## src/rtl/fix_ram_pkg.sv

```systemverilog
// Shared types for the message-buffer RAM port arbiter: FSM state, the
// registered RAM command and a wrap-around increment for the priority pointer.
package fix_ram_pkg;

  localparam int MAX_REQ        = 8;
  localparam int ID_WIDTH       = $clog2(MAX_REQ);
  // Command fields are sized for the widest port this block may drive.
  localparam int MAX_ADDR_WIDTH = 32;
  localparam int MAX_DATA_WIDTH = 64;

  typedef enum logic {
    ARB  = 1'b0,
    LOCK = 1'b1
  } arb_state_t;

  typedef struct packed {
    logic                      we;
    logic [MAX_ADDR_WIDTH-1:0] addr;
    logic [MAX_DATA_WIDTH-1:0] wdata;
    logic [ID_WIDTH-1:0]       id;
  } ram_cmd_t;

  function automatic int unsigned wrap_inc(input int unsigned v, input int unsigned n);
    return (v + 32'd1 >= n) ? 32'd0 : v + 32'd1;
  endfunction

endpackage

```

## src/rtl/rr_arbiter.sv

```systemverilog
// Combinational round-robin picker: first set bit of req at or above ptr,
// wrapping modulo NUM_REQ. Returns a one-hot grant and its index.
module rr_arbiter #(
  parameter int NUM_REQ = 4,
  parameter int IDX_W   = $clog2(NUM_REQ)
) (
  input  logic [NUM_REQ-1:0] req,
  input  logic [IDX_W-1:0]   ptr,
  output logic [NUM_REQ-1:0] grant,
  output logic [IDX_W-1:0]   grant_idx
);

  logic [IDX_W:0]   sum;
  logic [IDX_W-1:0] idx;
  logic             found;

  always_comb begin
    grant     = '0;
    grant_idx = '0;
    found     = 1'b0;
    sum       = '0;
    idx       = '0;
    for (int i = 0; i < NUM_REQ; i++) begin
      sum = {1'b0, ptr} + (IDX_W+1)'(i);
      if (sum >= (IDX_W+1)'(NUM_REQ)) begin
        sum = sum - (IDX_W+1)'(NUM_REQ);
      end
      idx = sum[IDX_W-1:0];
      if (!found && req[idx]) begin
        found      = 1'b1;
        grant[idx] = 1'b1;
        grant_idx  = idx;
      end
    end
  end

endmodule

```

## src/rtl/ram_port_arbiter.sv

```systemverilog
// Shares one synchronous RAM port between NUM_REQ requesters with round-robin
// arbitration, a burst lock, a registered command stage and read-data return.
module ram_port_arbiter
  import fix_ram_pkg::*;
#(
  parameter int NUM_REQ    = 4,
  parameter int ADDR_WIDTH = 8,
  parameter int DATA_WIDTH = 32
) (
  input  logic                                 clk,
  input  logic                                 rst,
  input  logic [NUM_REQ-1:0]                   req_valid,
  output logic [NUM_REQ-1:0]                   req_ready,
  input  logic [NUM_REQ-1:0]                   req_we,
  input  logic [NUM_REQ-1:0]                   req_lock,
  input  logic [NUM_REQ-1:0][ADDR_WIDTH-1:0]   req_addr,
  input  logic [NUM_REQ-1:0][DATA_WIDTH-1:0]   req_wdata,
  output logic [NUM_REQ-1:0]                   rsp_valid,
  output logic [DATA_WIDTH-1:0]                rsp_rdata,
  output logic                                 ram_cs,
  output logic                                 ram_we,
  output logic                                 ram_oe,
  output logic [ADDR_WIDTH-1:0]                ram_address,
  output logic [DATA_WIDTH-1:0]                ram_wdata,
  input  logic [DATA_WIDTH-1:0]                ram_rdata
);

  localparam int IDX_W = $clog2(NUM_REQ);

  arb_state_t                  state_q, state_d;
  logic [IDX_W-1:0]            ptr_q, ptr_d;
  logic [IDX_W-1:0]            owner_q, owner_d;
  ram_cmd_t                    cmd_q, cmd_d;
  logic                        cs_q, cs_d;
  logic                        we_q, we_d;
  logic                        oe_q, oe_d;
  logic [1:0]                  tag_valid_q, tag_valid_d;
  logic [1:0][IDX_W-1:0]       tag_id_q, tag_id_d;

  logic [NUM_REQ-1:0]          owner_mask;
  logic [NUM_REQ-1:0]          arb_req;
  logic [NUM_REQ-1:0]          grant;
  logic [IDX_W-1:0]            grant_idx;
  logic                        xfer;
  logic                        unused_cmd_bits;

  genvar gi;
  generate
    for (gi = 0; gi < NUM_REQ; gi++) begin : g_per_req
      assign owner_mask[gi] = (owner_q == IDX_W'(gi));
      assign rsp_valid[gi]  = !rst && tag_valid_q[1] && (tag_id_q[1] == IDX_W'(gi));
    end
  endgenerate

  // While locked only the owner competes, so an idle owner stalls everyone.
  assign arb_req = (state_q == LOCK) ? (req_valid & owner_mask) : req_valid;

  rr_arbiter #(.NUM_REQ(NUM_REQ)) u_rr (
    .req       (arb_req),
    .ptr       (ptr_q),
    .grant     (grant),
    .grant_idx (grant_idx)
  );

  assign req_ready = rst ? '0 : grant;
  assign xfer      = |grant;

  always_comb begin
    state_d     = state_q;
    ptr_d       = ptr_q;
    owner_d     = owner_q;
    cmd_d       = cmd_q;
    cs_d        = xfer;
    we_d        = xfer && req_we[grant_idx];
    oe_d        = xfer && !req_we[grant_idx];
    tag_valid_d = {tag_valid_q[0], oe_d};
    tag_id_d    = {tag_id_q[0], grant_idx};

    case (state_q)
      ARB: begin
        if (xfer) begin
          ptr_d = IDX_W'(wrap_inc(32'(grant_idx), 32'(NUM_REQ)));
          if (req_lock[grant_idx]) begin
            state_d = LOCK;
            owner_d = grant_idx;
          end
        end
      end
      LOCK: begin
        if (xfer && !req_lock[grant_idx]) begin
          state_d = ARB;
          ptr_d   = IDX_W'(wrap_inc(32'(owner_q), 32'(NUM_REQ)));
        end
      end
      default: state_d = ARB;
    endcase

    // Address and data hold their last value between commands.
    if (xfer) begin
      cmd_d.we    = req_we[grant_idx];
      cmd_d.addr  = MAX_ADDR_WIDTH'(req_addr[grant_idx]);
      cmd_d.wdata = req_we[grant_idx] ? MAX_DATA_WIDTH'(req_wdata[grant_idx]) : '0;
      cmd_d.id    = ID_WIDTH'(grant_idx);
    end
  end

  always_ff @(posedge clk) begin
    if (rst) begin
      state_q     <= ARB;
      ptr_q       <= '0;
      owner_q     <= '0;
      cmd_q       <= '0;
      cs_q        <= 1'b0;
      we_q        <= 1'b0;
      oe_q        <= 1'b0;
      tag_valid_q <= '0;
      tag_id_q    <= '0;
    end else begin
      state_q     <= state_d;
      ptr_q       <= ptr_d;
      owner_q     <= owner_d;
      cmd_q       <= cmd_d;
      cs_q        <= cs_d;
      we_q        <= we_d;
      oe_q        <= oe_d;
      tag_valid_q <= tag_valid_d;
      tag_id_q    <= tag_id_d;
    end
  end

  assign ram_cs      = cs_q;
  assign ram_we      = we_q;
  assign ram_oe      = oe_q;
  assign ram_address = cmd_q.addr[ADDR_WIDTH-1:0];
  assign ram_wdata   = cmd_q.wdata[DATA_WIDTH-1:0];
  assign rsp_rdata   = (!rst && tag_valid_q[1]) ? ram_rdata : '0;

  // Upper command bits are zero-extension; we/id travel via their own flops.
  assign unused_cmd_bits = ^{cmd_q.we, cmd_q.id, cmd_q.addr, cmd_q.wdata};

endmodule

```

## config.mk

```make
export PLATFORM = asap7
export DESIGN_NAME = ram_port_arbiter
export DESIGN_NICKNAME = d
export VERILOG_FILES = /design/src/rtl/fix_ram_pkg.sv /design/src/rtl/rr_arbiter.sv /design/src/rtl/ram_port_arbiter.sv
export SDC_FILE = /design/constraint.sdc
export NUM_CORES = 1
export LEC_CHECK = 0
export BUFFER_PORTS_ARGS = -buffer_cell BUFx4_ASAP7_75t_R
export CORE_MARGIN = 1
export CORE_UTILIZATION = 30
export CORNER = WC
export CTS_BUF_LIST = BUFx2_ASAP7_75t_R
export DETAILED_ROUTE_END_ITERATION = 16
export GPL_TIMING_DRIVEN = 0
export PLACE_DENSITY_LB_ADDON = 0.1
export SLEW_MARGIN = 20
export SYNTH_ARGS = -nofsm -noshare
export SYNTH_HDL_FRONTEND = slang
export SYNTH_HIERARCHICAL = 1
export SYNTH_MINIMUM_KEEP_SIZE = 0
export SYNTH_SLANG_ARGS = --single-unit
```

## constraint.sdc

```tcl
# times in ps, capacitances in fF
create_clock -name clk -period 800 [get_ports clk]
set_input_delay 160 -clock clk [delete_from_list [all_inputs] [get_ports clk]]
set_output_delay 160 -clock clk [all_outputs]
set_load 0.5 [all_outputs]
```

==> results of run 1 <==
## area by class of cell
cell class                      count  area (µm²)
Clock buffer                        5       0.365
Clock inverter                      3       0.204
Sequential cell                    53        15.5
Fill cell                        1313         117
Buffer                             90        7.67
Timing Repair Buffer              288        29.4
Multi-Input combinational cell    425        40.2
Tap cell                          108        3.15
Inverter                           78        3.54
## report_power, final
| group | internal (mW) | switching (mW) | total, mW |
|---|---|---|---|
| combinational | 0.245 | 0.174 | 0.420 |
| clock | 0.00629 | 0.0204 | 0.0267 |
| sequential | 0.109 | 0.0153 | 0.124 |
| total | 0.360 | 0.210 | 0.571 |
## stage by stage
stage	utilization	hold WS [ps]	cells	worst slack [ps]
2_1_floorplan	-	71.7	646	186
3_3_place_gp	0.459	72.7	1042	118
3_5_place_dp	0.459	72.7	1042	120
4_1_cts	0.462	70.6	1050	89.0
5_1_grt	0.462	73.4	1050	63.3
6_report	0.462	70.8	1050	96.8
## worst max-delay path: stages, from the launching register on
cell and delay (ps):
DFFHQNx1 123, INVx1 31, AO21x1 31, AND2x2 36, INVx1 31, AO21x1 39
OA211x2 52, BUFx2 37, AND2x2 32, BUFx4 38
## state kept, by name, summed over array words and instances (netlist names)
name / count
ram_cs: 1
ram_we: 1
tag_id_q: 2
tag_valid_q: 2
ram_wdata: 32
ram_address: 8
owner_q: 2
tag_id_d: 2
state_q: 1
ptr_q: 2
## worst paths after layout
| kind | startpoint | to |
|---|---|---|
| worst max-delay path | owner_q[0] | req_ready[2] |
| worst min-delay path | tag_id_d[3] | tag_id_q[3] |
| worst max register to register | owner_q[0] | ram_wdata[18] |
| worst min register to register | tag_id_d[3] | tag_id_q[3] |
## layer usage
layer / vias up / part of all wire / track usage
M7: - / 0 / 0
M6: 0 / 0 / 0
M5: 0 / 0.12 / 0.0609
M4: 213 / 0.084 / 0.0307
M3: 392 / 0.42 / 0.167
M2: 3178 / 0.38 / 0.192
M1: 2671 / - / -
## cell usage in the layout (no fill, tap or decap), types with 2 or more instances in the layout
| cell | instances |
|---|---|
| XNOR2x2 | 2 |
| AOI22x1 | 2 |
| OAI21x1 | 2 |
| OR4x1 | 2 |
| INVx1 | 75 |
| BUFx2 | 65 |
| AO221x1 | 3 |
| OA21x2 | 12 |
| DFFHQNx1 | 53 |
| OA211x2 | 26 |
| AND2x2 | 144 |
| AO21x1 | 108 |
| BUFx6f | 8 |
| AOI211x1 | 2 |
| BUFx3 | 20 |
| OR3x1 | 10 |
| BUFx4 | 288 |
| INVx3 | 2 |
| AO32x1 | 32 |
| AOI21x1 | 3 |
| AND3x1 | 3 |
| NAND2x1 | 21 |
| INVx2 | 3 |
| NOR2x1 | 46 |
## cells by family (layout without fill, tap and decap cells)
| group | after synthesis | in the layout | share of synthesized area |
|---|---|---|---|
| and+or+nand+nor | 231 | 231 | 0.306 |
| DFF | 53 | 53 | 0.231 |
| AOI/OAI and AO/OA | 192 | 192 | 0.290 |
| xor gates and xnor gates | 2 | 2 | 0.00480 |
| buffers and inverters | 168 | 464 | 0.168 |
==> impl_results.md, run 1 <==
- Outcome: complete, no violations
- M4 Wirelength: between 150 and 200 µm
- Cts bufs inserted: 5
- First-pass GRT wire length: ~3300 µm
- Clock period minus final worst setup slack: 703 ps
- Arrival @ worst endpoint: between 500 and 600 ps
- Final setup violation count: 0
- Placer Congestion: 0.563
- Slew Viols, Final: 0
- Dpl hpwl: about 1800 µm
- Core box area: 217 µm²
- Post-Syn Instances: 646
- Top-count cell post-synth: AND2x2
- Via count: 6,454
- Grt total ovfl: 0
- Post-route antenna net violation count: 0
- Clock tree buffer depth: 2
- Die area: 287 µm²
- Power, Total: about 0.57 mW
- Post-DR wirelength/cell: between 2 and 2.5 µm
- Flop and latch count out of synthesis: 53
- Unique cell type count in the Yosys netlist: 32
- Initial DRC count: around 120
- Setup bufs post-CTS: 0
- Commonest cells post-synth: 144 x AND2x2, 108 x AO21x1, 75 x INVx1, 60 x BUFx2, 53 x DFFHQNx1
- Dpl cell area: 99.4 µm²
- Final Hold Viols: 0
- DR DRC count: 0
- Area growth syn-to-layout: 49.5%
- Initial core utilization: 0.309
- Vias in the first global route: 6,524
- Clock skew after layout: 8.48 ps
- Total track usage: 0.0910
- Final nets: 1,147
- Setup crit end kind: output pin
- Clk sink count: between 50 and 60
- Initial DRT Pass Iterations: 3
- Worst-Margin Slew: 101 ps
- Min-Delay Path Depth: 1
- CTS Root Cell: BUFx2
- CP Class: flip-flop to output pin
- Dominant synthesized flop cell: DFFHQNx1
- Setup TNS Final: 0 ps
- H-tree levels: 2
- CP Launch Type: flip-flop
- FF-to-FF path depth: 14
- RSZ-0062 raised after global routing: false
- Cell area after synthesis: roughly 67 µm²
- Register area share after synthesis: 0.231
- Post_cts resized: 0
- FMAX: 1.42 GHz
- Vias per inst: 6.15
- R2R Setup Slk: 136 ps
- Row Count: 54
- Post-synth top area share: 0.231
- Final Instance Area: 100 µm²
- Crit path max fanout: 6
- Post-Synthesis Net Count: ~850
- Fraction of layout cells with a size suffix above 1: 0.614
- Period utilization: 0.879
- CTS tree: done
- Leading area contributor after synthesis: DFFHQNx1
- Power density cells: 5710 mW/mm²
- PortBufs: about 290
- Clock transition at path regs: 77 ps
- Worst skew pair latency: 91 ps
- Warnings from Yosys: 33
- WL M2: approximately 820 µm
- Ranking of synthesized cells by area: DFFHQNx1 23%, AND2x2 19%, AO21x1 14%
- Mapped Avg Cell Area: 0.104 µm²
- Peak VDD IR: 1.56 mV
- Hold Buf Count CTS: 0
- Ys async rst share: 0
- Lkg Pwr: 1560 nW
- # IOs: 289
- Die extent in x: about 17 µm
- Routed WL: 2180 µm
- Largest net degree at the start of global routing: 17
- Antenna cell count: 0
- Worst Hold Class: flip-flop to flip-flop
- Worst Path Required: 640 ps
- Die Y: 16.9 µm
- Normalized max-slew margin: 0.683
- M3 WL: approximately 900 µm
- Max Cap Viol: 0
Note: power is estimated with default switching activity, not from simulation.
==> inputs of run 2 (changes only) <==
CORE_ASPECT_RATIO = 0.6   (was not set)
clock period = 870 ps   (was 800 ps; I/O delays follow)
==> run 2 against run 1 <==
Cell count down 2.3%; die area up 0.68%; sequential power down 8%; non-clock buffer count unchanged; largest power group unchanged; clock skew up 1.1 ps; global-route usage up 0.19 points; critical path type unchanged; via count up 0.79%; routed wire length up 3.4%; total power down 7.3%; highest routed layer is now M7; critical path depth unchanged; worst hold slack worse by 0.55 ps; final area down 0.70%.
==> impl_results.md, run 2 (synthesized netlist as in run 1, its figures left out) <==
- Clk sink count: 53 (unchanged)
- CTS Root Cell: BUFx2
- Layout Cells excl Fill: 1,026 (-2.3%)
- Core Util, Final: 0.455 (-0.00636)
- Worst Hold Class: flip-flop to flip-flop
- Clock tree buffer depth: 2 (unchanged)
- Fin worst setup slack: 149 ps (+51.7 ps)
- Vias in the first global route: 6,274 (-3.8%)
- Initial DRT Pass Iterations: 3 (unchanged)
- Via count: 6,505 (+0.79%)
- Final setup violation count: 0 (unchanged)
- Most frequent cells in the layout: 288 x BUFx4, 144 x AND2x2, 108 x AO21x1
- Period utilization: 0.829
- Post-DR wirelength/cell: 2.19 µm (+5.8%)
- Setup bufs post-CTS: 0 (unchanged)
- Initial DRC count: 104 (-16%)
- Crit path max fanout: 6 (unchanged)
- DP Worst Slack: 176 ps (+56.5 ps)
- H-tree levels: 2 (unchanged)
- Final nets: 1,147 (unchanged)
- Placed cells: 1,018 (-2.3%)
- Initial core utilization: 0.307 (-0.00211)
- Max Cap Viol: 0 (unchanged)
- Cell chain of the critical path: INVx1 -> AO21x1 -> AND2x2 -> INVx1 -> AO21x1 -> OA211x2 -> BUFx2 -> AND2x2 -> BUFx4
- Antenna cell count: 0 (unchanged)
- Slowest stage delay, CP: 127 ps (+3 ps)
- Power density cells: 5330 mW/mm² (-6.6%)
- Final Hold Viols: 0 (unchanged)
- Largest register FFs: 32 (unchanged)
- Worst skew pair latency: 93 ps (+2 ps)
- Total track usage: 0.0928 (+0.00186)
- Clock transition at path regs: 77 ps (about the same)
- Vias per inst: 6.34 (+3.1%)
- Largest delay share family, worst path: buffers and inverters
- Setup TNS Final: 0 ps (unchanged)
- CP Class: flip-flop to output pin
- Clock skew after layout: 9.59 ps (+1.11 ps)
- Post_cts resized: 0 (unchanged)
- Clock period minus final worst setup slack: 721 ps
- Row Count: 42 (-22%)
- Critical path's slowest cell: DFFHQNx1
- Die area: 289 µm² (+0.68%)
- Dpl hpwl: 1840 µm (+3.2%)
- DR DRC count: 0 (unchanged)
- Area growth syn-to-layout: 48.5%
- PortBufs: 288 (unchanged)
- RSZ-0062 raised after global routing: false
- FMAX: 1.39 GHz
- CP Launch Type: flip-flop
- Routed WL: 2250 µm (+3.4%)
- Lkg Pwr: 1560 nW (unchanged)
- Final Instance Area: 99.3 µm² (-0.70%)
- Cts bufs inserted: 5 (unchanged)
- WP buf/inv: 4 (unchanged)
- Normalized max-slew margin: 0.669 (-0.0137)
- Peak VDD IR: 1.56 mV (+0.11%)
- Setup crit end kind: output pin
- Core box area: 218 µm² (+0.69%)
- Hold Buf Count CTS: 0 (unchanged)
- Grt total ovfl: 0 (unchanged)
- Fraction of layout cells with a size suffix above 1: 0.614 (unchanged)
- Post-route antenna net violation count: 0 (unchanged)
- Arrival @ worst endpoint: 547 ps (+4 ps)
- Die extent in x: 21.3 µm (+26%)
- Die Y: 13.6 µm (-20%)
- CTS tree: done
- Worst Path Required: 696 ps (+56 ps)
- First-pass GRT wire length: 3360 µm (+2.6%)
- Commonest non-fill, non-tap cell in the layout: BUFx4
- Placer Congestion: 0.569 (+0.96%)
- Fillers: 1,249 (-4.9%)
- R2R Setup Slk: 205 ps (+69 ps)
- Outcome: complete, no violations
- # IOs: 289 (unchanged)
- Dpl cell area: 98.7 µm² (-0.70%)
- Worst-Margin Slew: 106 ps (+4.39 ps)
- Slew Viols, Final: 0 (unchanged)
- Largest net degree at the start of global routing: 17 (unchanged)
-- run 2: cell counts in the layout (fill, tap and decap cells not counted) --
No cell type changed its count.
-- run 2: worst paths after layout --
path	from	end	depth (start not counted)
setup / recovery	owner_q[0]	req_ready[2]	9
hold / removal	tag_id_d[3]	tag_id_q[3]	1
setup reg to reg	owner_q[0]	ram_wdata[11]	14
hold reg to reg	tag_id_d[3]	tag_id_q[3]	1
-- run 2: where the power goes --
group | leakage, nW | switching, mW | total (mW) | internal (mW)
Combinational | 1410 | 0.164 | 0.390 | 0.225
Sequential | 142 | 0.0141 | 0.114 | 0.100
Clock | 7.54 | 0.0191 | 0.0249 | 0.00581
-- run 2: area by class of cell --
type / instances / area (µm²) / area share
Clock buffer: 5 / 0.365 / 0.00367
Tap cell: 84 / 2.45 / 0.0247
Multi-Input combinational cell: 425 / 40.2 / 0.405
Clock inverter: 3 / 0.204 / 0.00206
Sequential cell: 53 / 15.5 / 0.156
Inverter: 78 / 3.54 / 0.0357
Buffer: 90 / 7.67 / 0.0773
Timing Repair Buffer: 288 / 29.4 / 0.296
-- run 2: metal layers --
metal,part of all wire,track usage,wire length (µm),up-vias
M6,0,0,0,2
M5,0.073,0.0364,165,6
M1,-,-,-,2671
M4,0.12,0.0424,259,177
M7,0.00089,0,2,-
M2,0.45,0.235,1020,3208
M3,0.36,0.145,802,441
-- run 2: metrics by stage --
step                hold slack, ps  power [mW]
floorplan                     71.7       0.407
global placement              72.5       0.510
detailed placement            72.8       0.510
CTS                           71.1       0.535
global route                  71.9       0.555
finish                        70.2       0.529
==> inputs of run 3 (changes only) <==
ABC_AREA = 1   (was not set)
clock period = 660 ps   (was 870 ps; I/O delays follow)
==> run 3 against run 2 <==
The run now ends with setup timing unresolved; final area increased by 11%; area after synthesis increased by 4.3%; clock-buffer cell count unchanged; setup slack got worse by 200 ps; sequential cell count unchanged; critical endpoint is now ram_wdata[21]; die area increased by 3.8%; critical path depth increased by 10; routed wire length increased by 8.8%; cell count increased by 1.8%; first-iteration DRC count decreased by 51%; synthesized cell count decreased by 4.8%; utilization increased by 2.9 points.
==> impl_results.md, run 3 <==
- Commonest non-fill, non-tap cell in the layout: BUFx4
- Grt total ovfl: 0 (unchanged)
- Warnings from Yosys: 33 (unchanged)
- Clock period minus final worst setup slack: between 700 and 800 ps
- Largest register FFs: 32 (unchanged)
- DR DRC count: 0 (unchanged)
- Failing checks: setup timing
- PortBufs: 288 (unchanged)
- First-pass GRT wire length: 3650 µm (+8.8%)
- Worst-Margin Slew: 121 ps (+15.6 ps)
- Largest net degree at the start of global routing: 16 (-1)
- Via count: 6,697 (+3.0%)
- DP Worst Slack: -77.9 ps (-254 ps)
- Top-count cell post-synth: OA21x2
- Final Hold Viols: 0 (unchanged)
- Period utilization: 1.08
- Die Y: 13.8 µm (+1.8%)
- Largest delay share family, worst path: buffers and inverters
- Ranking of synthesized cells by area: DFFHQNx1 22%, OA21x2 20%, NOR2x1 9.5%
- Vias per inst: 6.41 (+1.2%)
- Outcome: finished with violations
- Crit path max fanout: 6 (unchanged)
- WP buf/inv: 7 (+3)
- Routed WL: 2450 µm (+8.8%)
- Vias in the first global route: 6,303 (+0.46%)
- FMAX: 1.41 GHz
- CTS tree: done
- Initial DRT Pass Iterations: 3 (unchanged)
- # IOs: 289 (unchanged)
- Slowest stage delay, CP: 107 ps (-20 ps)
- Mapped Avg Cell Area: 0.113 µm² (+9.5%)
- Die area: 299 µm² (+3.8%)
- Most frequent cells in the layout: 285 x BUFx4, 137 x OA21x2, 70 x NOR2x1
- Fraction of layout cells with a size suffix above 1: 0.647 (+0.0336)
- Most frequent CP cell: NAND2x2
- Normalized max-slew margin: 0.620 (-0.0487)
- Row Count: 43 (+2.4%)
- Post-synth top area share: 0.222 (-0.00947)
- Dominant synthesized flop cell: DFFHQNx1
- Fin worst setup slack: -50.4 ps (-199 ps)
- Cts bufs inserted: 5 (unchanged)
- Antenna cell count: 0 (unchanged)
- Total track usage: 0.0987 (+0.00580)
- Clk sink count: 53 (unchanged)
- CP Launch Type: flip-flop
- CTS Root Cell: BUFx2
- RSZ-0062 raised after global routing: true
- Worst skew pair latency: 96 ps (+4 ps)
- Die extent in x: 21.7 µm (+1.9%)
- Post-Synthesis Net Count: 821 (-3.6%)
- Final nets: 1,163 (+1.4%)
- Leading area contributor after synthesis: DFFHQNx1
- Placer Congestion: 0.560 (-1.6%)
- Cell chain of the critical path: INVx1 -> NAND2x1 -> OA211x2 -> INVx3 -> NOR2x2 -> OAI21x1 -> NAND2x2 -> BUFx3 -> BUFx6f -> AOI211x1 -> NOR2x2 -> BUFx12f -> INVx11 -> NAND2x2 -> AO21x2 -> NAND2x2 -> NAND2x2 -> BUFx12f -> OAI21x1
- Final setup violation count: 50 (+50)
- Dpl cell area: 102 µm² (+3.5%)
- Worst Path Required: 731 ps (+35 ps)
- Max Cap Viol: 0 (unchanged)
- Final Instance Area: 110 µm² (+11%)
- Dpl hpwl: 1970 µm (+7.1%)
- Initial core utilization: 0.306 (-0.000352)
- CP Class: flip-flop to flip-flop
- Critical path's slowest cell: DFFHQNx1
- Post-DR wirelength/cell: 2.35 µm (+7.0%)
- Register area share after synthesis: 0.222 (-0.00947)
- Slew Viols, Final: 0 (unchanged)
- Initial DRC count: 51 (-51%)
- Post-Syn Instances: 615 (-4.8%)
- Clock skew after layout: 11.8 ps (+2.25 ps)
- Area growth syn-to-layout: 58.2%
- Commonest cells post-synth: 137 x OA21x2, 76 x NOR2x1, 62 x INVx1, 53 x DFFHQNx1, 53 x OAI21x1
- Unique cell type count in the Yosys netlist: 28 (-13%)
- Setup crit end kind: flip-flop
- Worst Hold Class: flip-flop to flip-flop
- Clock transition at path regs: 82 ps (+5 ps)
- H-tree levels: 2 (unchanged)
- Arrival @ worst endpoint: 782 ps (+234 ps)
- Core Util, Final: 0.485 (+0.0292)
- Clock tree buffer depth: 2 (unchanged)
- Ys async rst share: 0 (unchanged)
- Hold Buf Count CTS: 0 (unchanged)
- Post-route antenna net violation count: 0 (unchanged)
- Flop and latch count out of synthesis: 53 (unchanged)
- Cell area after synthesis: 69.7 µm² (+4.3%)
- Core box area: 228 µm² (+4.4%)
[run 3: what timing repair did]
action | in CTS | in global routing
gates resized for setup | 84 | 6
setup buffers | 44 | 1
cloned | 5 | 0
hold endpoints to repair | 0 | 0
pin swaps | 64 | 22
endpoints found under the setup margin | 51 | 51
[run 3: layer usage]
| metal | vias to the layer above | wire, µm | track usage |
|---|---|---|---|
| M4 | 136 | 387 | 0.0718 |
| M7 | - | 0 | 0 |
| M1 | 2710 | - | - |
| M2 | 3375 | 1050 | 0.237 |
| M6 | 0 | 0 | 0 |
| M3 | 476 | 880 | 0.149 |
| M5 | 0 | 131 | 0.0337 |
[run 3: cell type report]
type / count / area (µm²)
Buffer: 43 / 5.70
Clock buffer: 5 / 0.365
Clock inverter: 3 / 0.175
Fill cell: 1238 / 117
Inverter: 65 / 3.22
Multi-Input combinational cell: 451 / 47.9
Sequential cell: 53 / 15.5
Tap cell: 86 / 2.51
Timing Repair Buffer: 338 / 34.9
[run 3: kinds of logic after synthesis]
logic type      share of synthesized area
compound gates                      0.369
xor+xnor                          0.00732
buf+inv                             0.110
flops                               0.222
simple gates                        0.292
[run 3: path summary, 6_finish.rpt]
check | slack, ps | depth (start not counted) | endpoint | startpoint
hold / removal | 65 | 1 | tag_id_q[3] | tag_id_d[3]
hold reg to reg | 65 | 1 | tag_id_q[3] | tag_id_d[3]
setup reg to reg | -50 | 19 | ram_wdata[21] | owner_q[0]
setup / recovery | -50 | 19 | ram_wdata[21] | owner_q[0]
[run 3: through the flow]
step                      hold slack, ps  setup TNS (ps)  cells
final                               64.9           -2245   1044
after global routing                63.5           -3382   1044
after CTS                           65.9           -1644   1043
after detailed placement            76.1           -2962    989
after floorplan                     71.6            -345    615
after global placement              75.8           -3158    989
Power of run 3 is not shown: default switching activity piles up to over one toggle a cycle in this logic, so the estimate is an artifact.
